### src/rtl/seq_pattern_scheduler_if.sv
// Bus bundle between the pattern scheduler and its controller.
// Holds pattern-memory writes, transport controls, tone/sweep configuration,
// and the signals that drive the sequencer and report status.
interface seq_pattern_scheduler_if #(
   parameter int ADDR_W = 4
);
   logic              pat_we;
   logic [ADDR_W-1:0] pat_addr;
   logic [7:0]        pat_data;
   logic [ADDR_W-1:0] cfg_len;
   logic              start;
   logic              stop;
   logic              bar_tick;
   logic              cfg_req;
   logic [3:0]        freq_sel;
   logic [2:0]        sweep_sel;
   logic [7:0]        kbd_out;
   logic [7:0]        freqin_out;
   logic              sel_snd_out;
   logic              sel_loop_out;
   logic [ADDR_W-1:0] step_idx;
   logic              busy;
   logic              cfg_pending;
   logic              done;

   modport master (
      output pat_we, pat_addr, pat_data, cfg_len, start, stop, bar_tick,
             cfg_req, freq_sel, sweep_sel,
      input  kbd_out, freqin_out, sel_snd_out, sel_loop_out, step_idx,
             busy, cfg_pending, done
   );

   modport slave (
      input  pat_we, pat_addr, pat_data, cfg_len, start, stop, bar_tick,
             cfg_req, freq_sel, sweep_sel,
      output kbd_out, freqin_out, sel_snd_out, sel_loop_out, step_idx,
             busy, cfg_pending, done
   );
endinterface

### src/rtl/seq_pattern_scheduler.sv
// Pattern scheduler: plays a table of 8-bit step masks into a sequencer,
// advancing one entry per bar, and reloads tone/sweep settings at bar
// boundaries whenever a new configuration has been latched.
// Optional macro SEQ_SCHED_ONESHOT_EN: stop after the last entry and pulse
// done; otherwise playback loops forever and done is held low.
module seq_pattern_scheduler #(
   parameter int ADDR_W = 4
) (
   input logic                    clk,
   input logic                    rst,
   seq_pattern_scheduler_if.slave bus
);
   localparam int DEPTH = 2 ** ADDR_W;
   localparam logic [ADDR_W-1:0] IDX_ONE = {{(ADDR_W-1){1'b0}}, 1'b1};

   typedef enum logic [1:0] {IDLE, LOAD_SND, LOAD_LOOP, PLAY} state_t;

   state_t            state, state_nxt;
   logic [7:0]        mem [DEPTH];
   logic [ADDR_W-1:0] step_idx_q, step_nxt;
   logic [3:0]        freq_reg;
   logic [2:0]        sweep_reg;
   logic              cfg_pending_q;
   logic [7:0]        kbd_q;
   logic              last_step;

   // Full-width compare: a shrunken cfg_len below the current index is not
   // caught here, so the counter rolls over naturally before matching.
   assign last_step = (step_idx_q == bus.cfg_len);

   // Pattern memory: whole-array clear on reset, otherwise writable in any state
   always_ff @(posedge clk) begin
      if (rst) begin
         for (int i = 0; i < DEPTH; i++) mem[i] <= '0;
      end else if (bus.pat_we) begin
         mem[bus.pat_addr] <= bus.pat_data;
      end
   end

   // Configuration latch; a new request wins over the clear in LOAD_LOOP so it is not lost
   always_ff @(posedge clk) begin
      if (rst) begin
         freq_reg      <= '0;
         sweep_reg     <= '0;
         cfg_pending_q <= 1'b0;
      end else if (bus.cfg_req) begin
         freq_reg      <= bus.freq_sel;
         sweep_reg     <= bus.sweep_sel;
         cfg_pending_q <= 1'b1;
      end else if (state == LOAD_LOOP) begin
         cfg_pending_q <= 1'b0;
      end
   end

`ifdef SEQ_SCHED_ONESHOT_EN
   logic done_q, done_nxt;
`endif

   // Next-state and step counter; stop always takes precedence over start and bar_tick
   always_comb begin
      state_nxt = state;
      step_nxt  = step_idx_q;
`ifdef SEQ_SCHED_ONESHOT_EN
      done_nxt  = 1'b0;
`endif
      case (state)
         IDLE: begin
            if (bus.start && !bus.stop) begin
               state_nxt = LOAD_SND;
               step_nxt  = '0;
            end
         end
         LOAD_SND:  state_nxt = bus.stop ? IDLE : LOAD_LOOP;
         LOAD_LOOP: state_nxt = bus.stop ? IDLE : PLAY;
         PLAY: begin
            if (bus.stop) begin
               state_nxt = IDLE;
            end else if (bus.bar_tick) begin
               step_nxt = last_step ? '0 : step_idx_q + IDX_ONE;
`ifdef SEQ_SCHED_ONESHOT_EN
               if (last_step) begin
                  state_nxt = IDLE;
                  done_nxt  = 1'b1;
               end else if (cfg_pending_q) begin
                  state_nxt = LOAD_SND;
               end
`else
               if (cfg_pending_q) state_nxt = LOAD_SND;
`endif
            end
         end
         default: state_nxt = IDLE;
      endcase
   end

   // State, counter and registered step-mask output
   always_ff @(posedge clk) begin
      if (rst) begin
         state      <= IDLE;
         step_idx_q <= '0;
         kbd_q      <= '0;
      end else begin
         state      <= state_nxt;
         step_idx_q <= step_nxt;
         kbd_q      <= (state == PLAY) ? mem[step_idx_q] : 8'h00;
      end
   end

`ifdef SEQ_SCHED_ONESHOT_EN
   // End-of-run pulse, one cycle wide
   always_ff @(posedge clk) begin
      if (rst) done_q <= 1'b0;
      else     done_q <= done_nxt;
   end
   assign bus.done = done_q;
`else
   assign bus.done = 1'b0;
`endif

   // Load strobes and index bus, driven only in the two load states
   always_comb begin
      bus.freqin_out   = 8'h00;
      bus.sel_snd_out  = 1'b0;
      bus.sel_loop_out = 1'b0;
      case (state)
         LOAD_SND: begin
            bus.freqin_out  = {4'b0, freq_reg};
            bus.sel_snd_out = 1'b1;
         end
         LOAD_LOOP: begin
            bus.freqin_out   = {5'b0, sweep_reg};
            bus.sel_loop_out = 1'b1;
         end
         default: ;
      endcase
   end

   assign bus.kbd_out     = kbd_q;
   assign bus.step_idx    = step_idx_q;
   assign bus.busy        = (state != IDLE);
   assign bus.cfg_pending = cfg_pending_q;
endmodule

### src/flat_wrapper.sv
// flat-port wrapper written by rule: the top's interface ports become plain ports
module seq_pattern_scheduler_flat 
#(
   parameter int ADDR_W = 4
)
  (clk, rst, bus_pat_we, bus_pat_addr, bus_pat_data, bus_cfg_len, bus_start, bus_stop, bus_bar_tick, bus_cfg_req, bus_freq_sel, bus_sweep_sel, bus_kbd_out, bus_freqin_out, bus_sel_snd_out, bus_sel_loop_out, bus_step_idx, bus_busy, bus_cfg_pending, bus_done);
  seq_pattern_scheduler_if #(.ADDR_W(ADDR_W)) bus_i ();
  input logic clk;
  input logic rst;
  input wire logic [$bits(bus_i.pat_we)-1:0] bus_pat_we;
  input wire logic [$bits(bus_i.pat_addr)-1:0] bus_pat_addr;
  input wire logic [$bits(bus_i.pat_data)-1:0] bus_pat_data;
  input wire logic [$bits(bus_i.cfg_len)-1:0] bus_cfg_len;
  input wire logic [$bits(bus_i.start)-1:0] bus_start;
  input wire logic [$bits(bus_i.stop)-1:0] bus_stop;
  input wire logic [$bits(bus_i.bar_tick)-1:0] bus_bar_tick;
  input wire logic [$bits(bus_i.cfg_req)-1:0] bus_cfg_req;
  input wire logic [$bits(bus_i.freq_sel)-1:0] bus_freq_sel;
  input wire logic [$bits(bus_i.sweep_sel)-1:0] bus_sweep_sel;
  output wire logic [$bits(bus_i.kbd_out)-1:0] bus_kbd_out;
  output wire logic [$bits(bus_i.freqin_out)-1:0] bus_freqin_out;
  output wire logic [$bits(bus_i.sel_snd_out)-1:0] bus_sel_snd_out;
  output wire logic [$bits(bus_i.sel_loop_out)-1:0] bus_sel_loop_out;
  output wire logic [$bits(bus_i.step_idx)-1:0] bus_step_idx;
  output wire logic [$bits(bus_i.busy)-1:0] bus_busy;
  output wire logic [$bits(bus_i.cfg_pending)-1:0] bus_cfg_pending;
  output wire logic [$bits(bus_i.done)-1:0] bus_done;
  assign bus_i.pat_we = bus_pat_we;
  assign bus_i.pat_addr = bus_pat_addr;
  assign bus_i.pat_data = bus_pat_data;
  assign bus_i.cfg_len = bus_cfg_len;
  assign bus_i.start = bus_start;
  assign bus_i.stop = bus_stop;
  assign bus_i.bar_tick = bus_bar_tick;
  assign bus_i.cfg_req = bus_cfg_req;
  assign bus_i.freq_sel = bus_freq_sel;
  assign bus_i.sweep_sel = bus_sweep_sel;
  assign bus_kbd_out = bus_i.kbd_out;
  assign bus_freqin_out = bus_i.freqin_out;
  assign bus_sel_snd_out = bus_i.sel_snd_out;
  assign bus_sel_loop_out = bus_i.sel_loop_out;
  assign bus_step_idx = bus_i.step_idx;
  assign bus_busy = bus_i.busy;
  assign bus_cfg_pending = bus_i.cfg_pending;
  assign bus_done = bus_i.done;
  seq_pattern_scheduler #(.ADDR_W(ADDR_W)) u_core (.clk(clk), .rst(rst), .bus(bus_i));
endmodule
### config.mk
export PLATFORM = asap7
export DESIGN_NAME = seq_pattern_scheduler_flat
export DESIGN_NICKNAME = d
export VERILOG_FILES = /design/src/rtl/seq_pattern_scheduler_if.sv /design/src/rtl/seq_pattern_scheduler.sv /design/src/flat_wrapper.sv
export SDC_FILE = /design/constraint.sdc
export NUM_CORES = 1
export LEC_CHECK = 0
export BUFFER_PORTS_ARGS = -buffer_cell BUFx2_ASAP7_75t_R
export CAP_MARGIN = 10
export CORE_MARGIN = 1.2
export CORE_UTILIZATION = 45
export CORNER = TC
export DETAILED_ROUTE_END_ITERATION = 10
export HOLD_SLACK_MARGIN = 8.0
export SKIP_CTS_REPAIR_TIMING = 1
export SLEW_MARGIN = 20
export SYNTH_ARGS = -nofsm -noshare
export SYNTH_HDL_FRONTEND = slang
export SYNTH_SLANG_ARGS = --single-unit
export TNS_END_PERCENT = 5
### constraint.sdc
# times in ps, capacitances in fF
create_clock -name clk -period 380 [get_ports clk]
set_clock_uncertainty 5 [all_clocks]
set_input_delay 76 -clock clk [delete_from_list [all_inputs] [get_ports clk]]
set_output_delay 76 -clock clk [all_outputs]
set_load 2 [all_outputs]
==> results of run 1 <==
## logic make-up (layout without fill, tap and decap cells)
| kind of cell | Yosys count | after routing |
|---|---|---|
| AND/OR/NAND/NOR | 121 | 121 |
| flip-flops | 150 | 150 |
| XOR/XNOR | 5 | 5 |
| AO/OA/AOI/OAI | 376 | 376 |
| buffers and inverters | 98 | 119 |
| other | 1 | 5 |
## routing by layer
metal	up-vias	global-route usage, %
M1	2657	-
M2	3849	20.24
M3	271	17.16
M4	56	2.260
M5	0	2.487
M6	0	0
M7	-	0
## synthesized netlist by cell type (all sizes together)
cell    number
AND3         3
NAND3        1
XOR2         4
AO21        66
OAI22       12
OR4          3
TIELO        1
OR3          6
BUF         71
AND2        57
AO221       16
OA31         1
OR2         17
OA21       130
XNOR2        1
INV         27
DFFHQN     150
NOR2         6
NAND2       22
AO22         1
AND4         6
OAI21      128
OA211       22
## area by class of cell
class,instances,area share (%)
multi-input combinational,502,47.52
inverter,27,1.091
clock buffer,22,3.752
timing repair buffer,61,4.921
clock inverter,9,0.7011
tap,110,2.856
tie,5,0.1948
sequential,150,38.96
## worst max-delay path, delay by kind of cell, from the launching register on
kind / cells / cell delay, ps
AOI/OAI and AO/OA: 1 / 19
buffers and inverters: 2 / 51
DFF: 1 / 76
and+or+nand+nor: 1 / 37
## final timing paths
path / endpoint / from / slack (ps)
setup reg to reg: u_core.bus.kbd_out[7] / u_core.bus.step_idx[0] / 79
hold / removal: u_core.state[0] / bus_stop / 14
hold reg to reg: u_core.mem[12][0] / u_core.mem[12][0] / 60
setup / recovery: bus_freqin_out[1] / u_core.state[1] / 29
## through the flow
stage | util, % | power [uW]
final | 49.84 | 1032
after detailed placement | 47.23 | 616.1
after global routing | 49.84 | 1054
after floorplan | - | 598.6
after CTS | 49.45 | 1032
after global placement | 47.23 | 615.3
## where the power goes
group / internal, uW / switching, uW
registers: 485 / 9.14
logic: 52.5 / 56.8
clock network: 238 / 191
total: 775 / 257
==> summary.md, run 1 <==
| Metric | Value |
|---|---|
| Headroom to the max-slew limit | 51.32% |
| Flip-flop and latch area | 43.75 sq um |
| Synthesized-area fraction occupied by adder cells | 0% |
| M3 routed WL | 1.058 mm |
| Full die area | 311.5 sq um |
| Post-route ant nets | 0 |
| Post-DR wirelength/cell | 2.438 um |
| Worst-case reg-to-reg path depth | 6 |
| Worst skew pair latency | 85 ps |
| Largest family of logic cells by synthesized area | compound AO/OA/AOI/OAI gates |
| DR pass1 iterations | 4 |
| Total core area | 225.3 sq um |
| Worst path required time | 299 ps |
| # rows | 55 |
| Crit path cell chain | INVx1 > NAND2x1 > OAI22x1 > BUFx2 |
| Largest net degree at the start of global routing | 101 |
| Setup TNS | 0 ps |
| Uppermost layer routed | M5 |
| Chip width | 17.65 um |
| Routability cong. | 0.5556 |
| Pre-CTS setup slack | 65.18 ps |
| Critical Path Max Stage Delay | 76 ps |
| Vias in the first global route | 6211 |
| Gr ovfl total | 0 |
| Post-Syn Area per Cell | 0.1394 sq um |
| Aggregate global-route resource usage | 8.642% |
| Dpl cells | 853 |
| Multi-input gate area | 53.36 sq um |
| CP Capture Type | output port |
| Fraction of layout cells with a size suffix above 1 | 44.20% |
| Largest reg by FF count | u_core.mem |
| Post-DR vias/cell | 7.712 |
| CP Class | flop to output port |
| Worst-path clk slew | 17 ps |
| Crit start category | flop |
| Layout area overhead | 7.300% |
| Placed Area | 106.4 sq um |
| Die height | 17.65 um |
| Setup Viol. Count Final | 0 |
| Fin. Hold Viols | 0 |
| Worst hold path class | primary input to flop |
| Min Tclk post-route | 351.3 ps |
| WL M2 | 907 um |
| Final WS setup | 28.70 ps |
| Most common cell after layout, fill and taps aside | DFFHQNx1 |
| Share of the synthesized area in the top cell type | 41.79% |
| Power Density | 9187 nW/um^2 |
| Worst VDD drop | 2.781 mV |
| Register area share after synthesis | 41.79% |
| H-tree depth | 4 |
| Hold Path Depth | 3 |
| Compound-cell area share of the yosys netlist | 39.15% |
| Fmax achieved | 2.847 GHz |
| Io pins | 55 |
| DRT Wirelength | 2.160 mm |
| Cells after Synth | 751 |
| Synth unique cells | 30 |
| Status | finished, final reports clean |
| # clock sinks | 150 |
| Root Driver | BUFx4 |
| Mapped Area | 104.7 sq um |
| Arr. time, crit path | 270 ps |
| PortBufs | 49 |
| Slew Limit Fails | 0 |
| Simple-Gate Fraction of Synth Area | 11.08% |
| Diode count | 0 |
| CTS Buffer Depth | 2 |
| Fin Hold WS | 13.75 ps |
| Detailed placement HPWL | 1.447 mm |
| Max-cap violations | 0 |
| Post-route cell area | 112.3 sq um |
| CTS tree | done |
| Final period utilization | 92.45% |
| Yosys warns | 1 |
| Starting density of the core | 46.44% |
| Fillcell total | 1148 |
| DRT iter0 DRCs | 125 |
| Register bit total from synthesis | 150 |
| Most area-hungry cell type in the Yosys netlist | DFFHQNx1 |
| Worst-Margin Slew | 155.8 ps |
| Via Count | 6833 |
| First-pass GRT wire length | 3.336 mm |
| Top cells by area, synth | DFFHQNx1 42%, OAI21x1 14%, OA21x2 13%, AO21x1 5.5%, AND2x2 4.7% |
| Max reg flops | 128 |
| Pleak | 0.1144 uW |
| Total CTS buffers | 17 |
| RSZ-0062 raised after global routing | false |
| Most frequent cells in the layout | 149 x DFFHQNx1, 130 x OA21x2, 128 x OAI21x1, 66 x AO21x1, 56 x AND2x2 |
| Drt drc | 0 |
| CP max stage cell | DFFHQNx1 |
| M4 wire len | 135 um |
| Non-Filler Instances | 886 |
| Post-layout nets | 794 |
| Critical path peak fanout | 6 |
| XOR/XNOR Fraction of Synth Area | 0.7662% |
Note: power is estimated with default switching activity, not from simulation.
==> run 2, diff against run 1 <==
--- a/config.mk
+++ b/config.mk
@@ -8,10 +8,11 @@
 export BUFFER_PORTS_ARGS = -buffer_cell BUFx2_ASAP7_75t_R
 export CAP_MARGIN = 10
 export CORE_MARGIN = 1.2
-export CORE_UTILIZATION = 45
+export CORE_UTILIZATION = 50
 export CORNER = TC
 export DETAILED_ROUTE_END_ITERATION = 10
 export HOLD_SLACK_MARGIN = 8.0
+export PLACE_DENSITY = 0.7
 export SKIP_CTS_REPAIR_TIMING = 1
 export SLEW_MARGIN = 20
 export SYNTH_ARGS = -nofsm -noshare
==> run 2 against run 1 <==
Effect of this change: register-to-register slack improved by 8 ps; largest power group is now clock; die area is 8.7% lower; highest routed layer unchanged; largest cell class unchanged; power rose by 8.7%; maximum frequency decreased by 1.1%; global-route usage increased by 0.27 points.
==> summary.md, run 2 (synthesis results as in run 1) <==
| Metric | Value |
|---|---|
| Non-Filler Instances | 878 (-0.90%) |
| Min Tclk post-route | 355.1 ps (+3.789 ps) |
| Max-cap violations | 0 (unchanged) |
| PortBufs | 49 (unchanged) |
| Worst-path clk slew | 17 ps (about the same) |
| Full die area | 284.5 sq um (-8.7%) |
| Headroom to the max-slew limit | 20.17% (-31 points) |
| Io pins | 55 (unchanged) |
| CTS tree | done |
| Die height | 16.87 um (-4.4%) |
| Flip-flop and latch area | 43.75 sq um (unchanged) |
| Setup Viol. Count Final | 0 (unchanged) |
| Fin Hold WS | 14.74 ps (+0.9957 ps) |
| CP Class | flop to output port |
| First-pass GRT wire length | 3.211 mm (-3.7%) |
| Arr. time, crit path | 274 ps (+4 ps) |
| Fillcell total | 995 (-13%) |
| # rows | 53 (-3.6%) |
| Drt drc | 0 (unchanged) |
| Worst hold path class | primary input to flop |
| Chip width | 16.87 um (-4.4%) |
| CP max stage cell | DFFHQNx1 |
| Crit start category | flop |
| Worst-Margin Slew | 255.5 ps (+99.68 ps) |
| Pleak | 0.1147 uW (+0.31%) |
| Status | finished, final reports clean |
| Multi-input gate area | 53.36 sq um (unchanged) |
| Post-DR vias/cell | 7.830 (+1.5%) |
| Worst skew pair latency | 85 ps (about the same) |
| Pre-CTS setup slack | 41.96 ps (-23.23 ps) |
| Fraction of layout cells with a size suffix above 1 | 43.91% (-0.29 points) |
| Post-route ant nets | 0 (unchanged) |
| CP Capture Type | output port |
| Fin. Hold Viols | 0 (unchanged) |
| Worst VDD drop | 4.351 mV (+56%) |
| Detailed placement HPWL | 1.386 mm (-4.2%) |
| Post-DR wirelength/cell | 2.337 um (-4.1%) |
| Layout area overhead | 7.425% |
| Crit path cell chain | INVx1 > NAND2x1 > OAI22x1 > BUFx2 |
| Via Count | 6875 (+0.61%) |
| Slew Limit Fails | 0 (unchanged) |
| Max reg flops | 128 (unchanged) |
| Power Density | 9979 nW/um^2 (+8.6%) |
| Total CTS buffers | 17 (unchanged) |
| Fmax achieved | 2.816 GHz (-1.1%) |
| Largest reg by FF count | u_core.mem |
| # clock sinks | 150 (unchanged) |
| Post-layout nets | 789 (-0.63%) |
| Dpl cells | 846 (-0.82%) |
| RSZ-0062 raised after global routing | false |
| Largest net degree at the start of global routing | 79 (-22%) |
| DRT iter0 DRCs | 159 (+27%) |
| Diode count | 0 (unchanged) |
| Final period utilization | 93.44% (+1.0 points) |
| Root Driver | BUFx4 |
| Most frequent cells in the layout | 149 x DFFHQNx1, 130 x OA21x2, 128 x OAI21x1, 66 x AO21x1, 56 x AND2x2 |
| Vias in the first global route | 6255 (+0.71%) |
| Final WS setup | 24.91 ps (-3.789 ps) |
| Starting density of the core | 50.72% (+4.3 points) |
| DR pass1 iterations | 4 (unchanged) |
| Routability cong. | 0.5647 (+1.6%) |
| Most common cell after layout, fill and taps aside | DFFHQNx1 |
| Critical Path Max Stage Delay | 75 ps (about the same) |
| CTS Buffer Depth | 2 (unchanged) |
| Setup TNS | 0 ps (unchanged) |
| DRT Wirelength | 2.052 mm (-5.0%) |
| Critical path peak fanout | 6 (unchanged) |
| Fin util | 54.49% (+4.7 points) |
| Worst path required time | 299 ps (about the same) |
| Gr ovfl total | 0 (unchanged) |
| Aggregate global-route resource usage | 8.913% (+0.27 points) |
| H-tree depth | 4 (unchanged) |
| Total core area | 206.3 sq um (-8.4%) |
## run 2: final timing paths
check                         startpoint               endpoint  slack [ps]  cells after the start
hold reg to reg        u_core.mem[12][4]      u_core.mem[12][4]          61                      2
setup reg to reg  u_core.bus.step_idx[0]  u_core.bus.kbd_out[6]          87                      6
hold / removal                  bus_stop        u_core.state[0]          15                      3
setup / recovery         u_core.state[1]      bus_freqin_out[0]          25                      4
## run 2: layout make-up
type	count	area share, %
clock buffer	27	5.291
inverter	27	1.089
clock inverter	5	0.3891
tie	5	0.1945
tap	106	2.749
multi-input combinational	502	47.46
sequential	150	38.92
timing repair buffer	56	3.904
## run 2: stage by stage
step	total power, uW	cell area, sq um
floorplan	598.6	104.8
global placement	613.6	106.0
detailed placement	614.7	106.0
CTS	1125	112.4
global route	1146	112.4
finish	1122	112.4
## run 2: power by group
| group | total [uW] | leakage [uW] | switching [uW] | internal (uW) |
|---|---|---|---|---|
| Sequential | 494 | 0.0331 | 8.95 | 485 |
| Clock | 522 | 0.00950 | 189 | 334 |
| Combinational | 106 | 0.0721 | 55.9 | 49.7 |
## run 2: per-layer routing
| metal | wire [um] | up-vias | share of wire, % | GRT usage [%] |
|---|---|---|---|---|
| M7 | 0 | - | 0 | 0 |
| M6 | 0 | 0 | 0 | 0 |
| M5 | 38 | 0 | 1.9 | 2.294 |
| M4 | 151 | 38 | 7.4 | 2.209 |
| M3 | 1016 | 322 | 50 | 17.64 |
| M2 | 846 | 3867 | 41 | 21.23 |
| M1 | - | 2648 | - | - |
## run 2: worst max-delay path: cells and delay by family, from the launching register on
kind | cells | cell delay (ps)
flip-flops | 1 | 75
buffers and inverters | 2 | 52
AND/OR/NAND/NOR | 1 | 40
AO/OA/AOI/OAI | 1 | 21
==> run 3, diff against run 2 <==
--- a/config.mk
+++ b/config.mk
@@ -5,6 +5,7 @@
 export SDC_FILE = /design/constraint.sdc
 export NUM_CORES = 1
 export LEC_CHECK = 0
+export ABC_AREA = 1
 export BUFFER_PORTS_ARGS = -buffer_cell BUFx2_ASAP7_75t_R
 export CAP_MARGIN = 10
 export CORE_MARGIN = 1.2
==> run 3 against run 2 <==
Effect of this change: power is 5.4% lower; critical path type unchanged; global-route usage is 0.96 points higher; area after synthesis is 8.7% higher; final cell count is 15% higher; final area is 7.8% higher; synthesized cell count is 17% higher.
==> summary.md, run 3 <==
| Metric | Value |
|---|---|
| Min Tclk post-route | 341.9 ps (-13.22 ps) |
| Most frequent cells in the layout | 210 x OAI21x1, 149 x NOR2x1, 148 x DFFHQNx1, 129 x OR3x1, 57 x BUFx2 |
| Starting density of the core | 51.01% (+0.29 points) |
| Register area share after synthesis | 38.46% (-3.3 points) |
| Placed Area | 115.1 sq um (+8.5%) |
| Worst VDD drop | 2.941 mV (-32%) |
| Reg2reg start | u_core.bus.step_idx[0] |
| Pleak | 0.1110 uW (-3.2%) |
| Synth top cells by count | 210 x OAI21x1, 150 x DFFHQNx1, 149 x NOR2x1, 129 x OR3x1, 46 x AOI21x1 |
| Fillcell total | 1212 (+22%) |
| XOR/XNOR Fraction of Synth Area | 0.8462% (+0.080 points) |
| Vias in the first global route | 6801 (+8.7%) |
| CTS Buffer Depth | 2 (unchanged) |
| Fraction of layout cells with a size suffix above 1 | 15.80% (-28 points) |
| Top cells by area, synth | DFFHQNx1 38%, OAI21x1 22%, NOR2x1 11%, OR3x1 9.9%, AOI21x1 4.7% |
| DRT Wirelength | 2.426 mm (+18%) |
| Diode count | 0 (unchanged) |
| Cells after Synth | 876 (+17%) |
| PortBufs | 49 (unchanged) |
| Arr. time, crit path | 261 ps (-13 ps) |
| Worst path required time | 299 ps (about the same) |
| Largest net degree at the start of global routing | 69 (-13%) |
| Root Driver | BUFx4 |
| Dpl cells | 971 (+15%) |
| Post-Syn Area per Cell | 0.1298 sq um (-6.8%) |
| Synthesized-area fraction occupied by adder cells | 0% (unchanged) |
| Io pins | 55 (unchanged) |
| Max reg flops | 128 (unchanged) |
| H-tree depth | 4 (unchanged) |
| First-pass GRT wire length | 3.762 mm (+17%) |
| Full die area | 305.6 sq um (+7.4%) |
| Non-Filler Instances | 1009 (+15%) |
| Via Count | 7652 (+11%) |
| Most used DFF post-synth | DFFHQNx1 |
| Largest family of logic cells by synthesized area | compound AO/OA/AOI/OAI gates |
| CP Capture Type | output port |
| Setup TNS | 0 ps (unchanged) |
| Worst hold path class | primary input to flop |
| Power Density | 8754 nW/um^2 (-12%) |
| Worst-Margin Slew | 209.1 ps (-46.39 ps) |
| Fmax achieved | 2.925 GHz (+3.9%) |
| Headroom to the max-slew limit | 34.67% (+14 points) |
| Yosys warns | 1 (unchanged) |
| Fin. Hold Viols | 0 (unchanged) |
| # rows | 55 (+3.8%) |
| Worst setup path endpoint | bus_freqin_out[1] |
| Gr ovfl total | 0 (unchanged) |
| Post-layout nets | 917 (+16%) |
| RSZ-0062 raised after global routing | false |
| Setup Viol. Count Final | 0 (unchanged) |
| Compound-cell area share of the yosys netlist | 29.36% (-9.8 points) |
| Critical path peak fanout | 5 (-1) |
| Crit start category | flop |
| Worst skew pair latency | 87 ps (+2 ps) |
| Detailed placement HPWL | 1.542 mm (+11%) |
| Top-count cell post-synth | OAI21x1 |
| Total core area | 222.9 sq um (+8.0%) |
| Slew Limit Fails | 0 (unchanged) |
| Drt drc | 0 (unchanged) |
| Max-cap violations | 0 (unchanged) |
| Post-DR wirelength/cell | 2.404 um (+2.9%) |
| Mapped Area | 113.7 sq um (+8.7%) |
| Reg2reg end | u_core.bus.kbd_out[6] |
| Most area-hungry cell type in the Yosys netlist | DFFHQNx1 |
| Post-route cell area | 121.2 sq um (+7.8%) |
| Final period utilization | 89.97% (-3.5 points) |
| CTS tree | done |
| Fin util | 54.38% (-0.11 points) |
| Fin Hold WS | 19.80 ps (+5.060 ps) |
| Largest reg by FF count | u_core.mem |
| Most common cell after layout, fill and taps aside | OAI21x1 |
| CP Class | flop to output port |
| R2R setup slack | 75 ps (-12 ps) |
| Worst-path clk slew | 16 ps (about the same) |
| Worst Setup SP | u_core.state[1] |
| Die height | 17.48 um (+3.6%) |
| Flip-flop and latch area | 43.78 sq um (about the same) |
| DRT iter0 DRCs | 101 (-36%) |
| # clock sinks | 150 (unchanged) |
| Multi-input gate area | 60.45 sq um (+13%) |
| DR pass1 iterations | 4 (unchanged) |
| Layout area overhead | 6.603% |
| Post-DR vias/cell | 7.584 (-3.1%) |
| Status | finished, final reports clean |
| Routability cong. | 0.5365 (-5.0%) |
| Share of the synthesized area in the top cell type | 38.46% (-3.3 points) |
| Synth unique cells | 28 (-6.7%) |
| Worst-case reg-to-reg path depth | 7 (+1) |
| Aggregate global-route resource usage | 9.869% (+0.96 points) |
| Post-route ant nets | 0 (unchanged) |
| Total CTS buffers | 17 (unchanged) |
| Register bit total from synthesis | 150 (unchanged) |
| Simple-Gate Fraction of Synth Area | 22.95% (+12 points) |
| Asr flop ratio synth | 0% (unchanged) |
| Chip width | 17.48 um (+3.6%) |
==> run 3: report_power, final <==
part           leakage (uW)  switching (uW)  internal [uW]  total (uW)
Sequential           0.0331            6.37            480         486
Combinational        0.0696            70.6           26.8        97.5
Clock               0.00833             192            286         478
==> run 3: worst min path at each step <==
stage	startpoint	slack [ps]	endpoint	cells after the start
2_1_floorplan	u_core.mem[13][0]	46	u_core.mem[13][0]	1
3_3_place_gp	u_core.mem[15][3]	47	u_core.mem[15][3]	1
4_1_cts	bus_sweep_sel[2]	7	u_core.sweep_reg[2]	2
5_1_grt	bus_bar_tick	17	u_core.state[1]	3
3_5_place_dp	u_core.mem[15][3]	47	u_core.mem[15][3]	1
6_report	bus_bar_tick	20	u_core.state[1]	3
==> run 3: final cells by class <==
cell class,count,share of cell area (%)
Tie cell,5,0.1804
Clock inverter,7,0.5171
Timing Repair Buffer,67,4.402
Inverter,53,2.117
Sequential cell,150,36.12
Clock buffer,24,4.161
Tap cell,110,2.646
Multi-Input combinational cell,593,49.86
==> run 3: worst max-delay path: stages (launching register included) <==
cell      delay (ps)
DFFHQNx1          68
INVx1             26
NOR2x1            26
AO22x1            34
BUFx2             22
==> run 3: metrics by stage <==
step / setup WS (ps) / total power, uW
after floorplan: 124.1 / 586.7
after global placement: 70.74 / 597.4
after detailed placement: 68.16 / 597.7
after CTS: 36.29 / 1062
after global routing: 26.83 / 1081
final: 38.13 / 1061
==> run 3: cells by family (layout without fill, tap and decap cells) <==
family | Yosys count | after routing
flip-flops | 150 | 150
AND/OR/NAND/NOR | 295 | 295
AO/OA/AOI/OAI | 292 | 292
buffers and inverters | 132 | 151
other | 1 | 5
XOR/XNOR | 6 | 6
==> run 3: per-layer routing <==
layer / GRT usage (%) / vias to the layer above / routed length (um)
M1: - / 2956 / -
M2: 24.93 / 4277 / 1029
M3: 18.93 / 394 / 1151
M4: 2.619 / 25 / 219
M5: 1.610 / 0 / 26
M6: 0 / 0 / 0
M7: 0 / - / 0
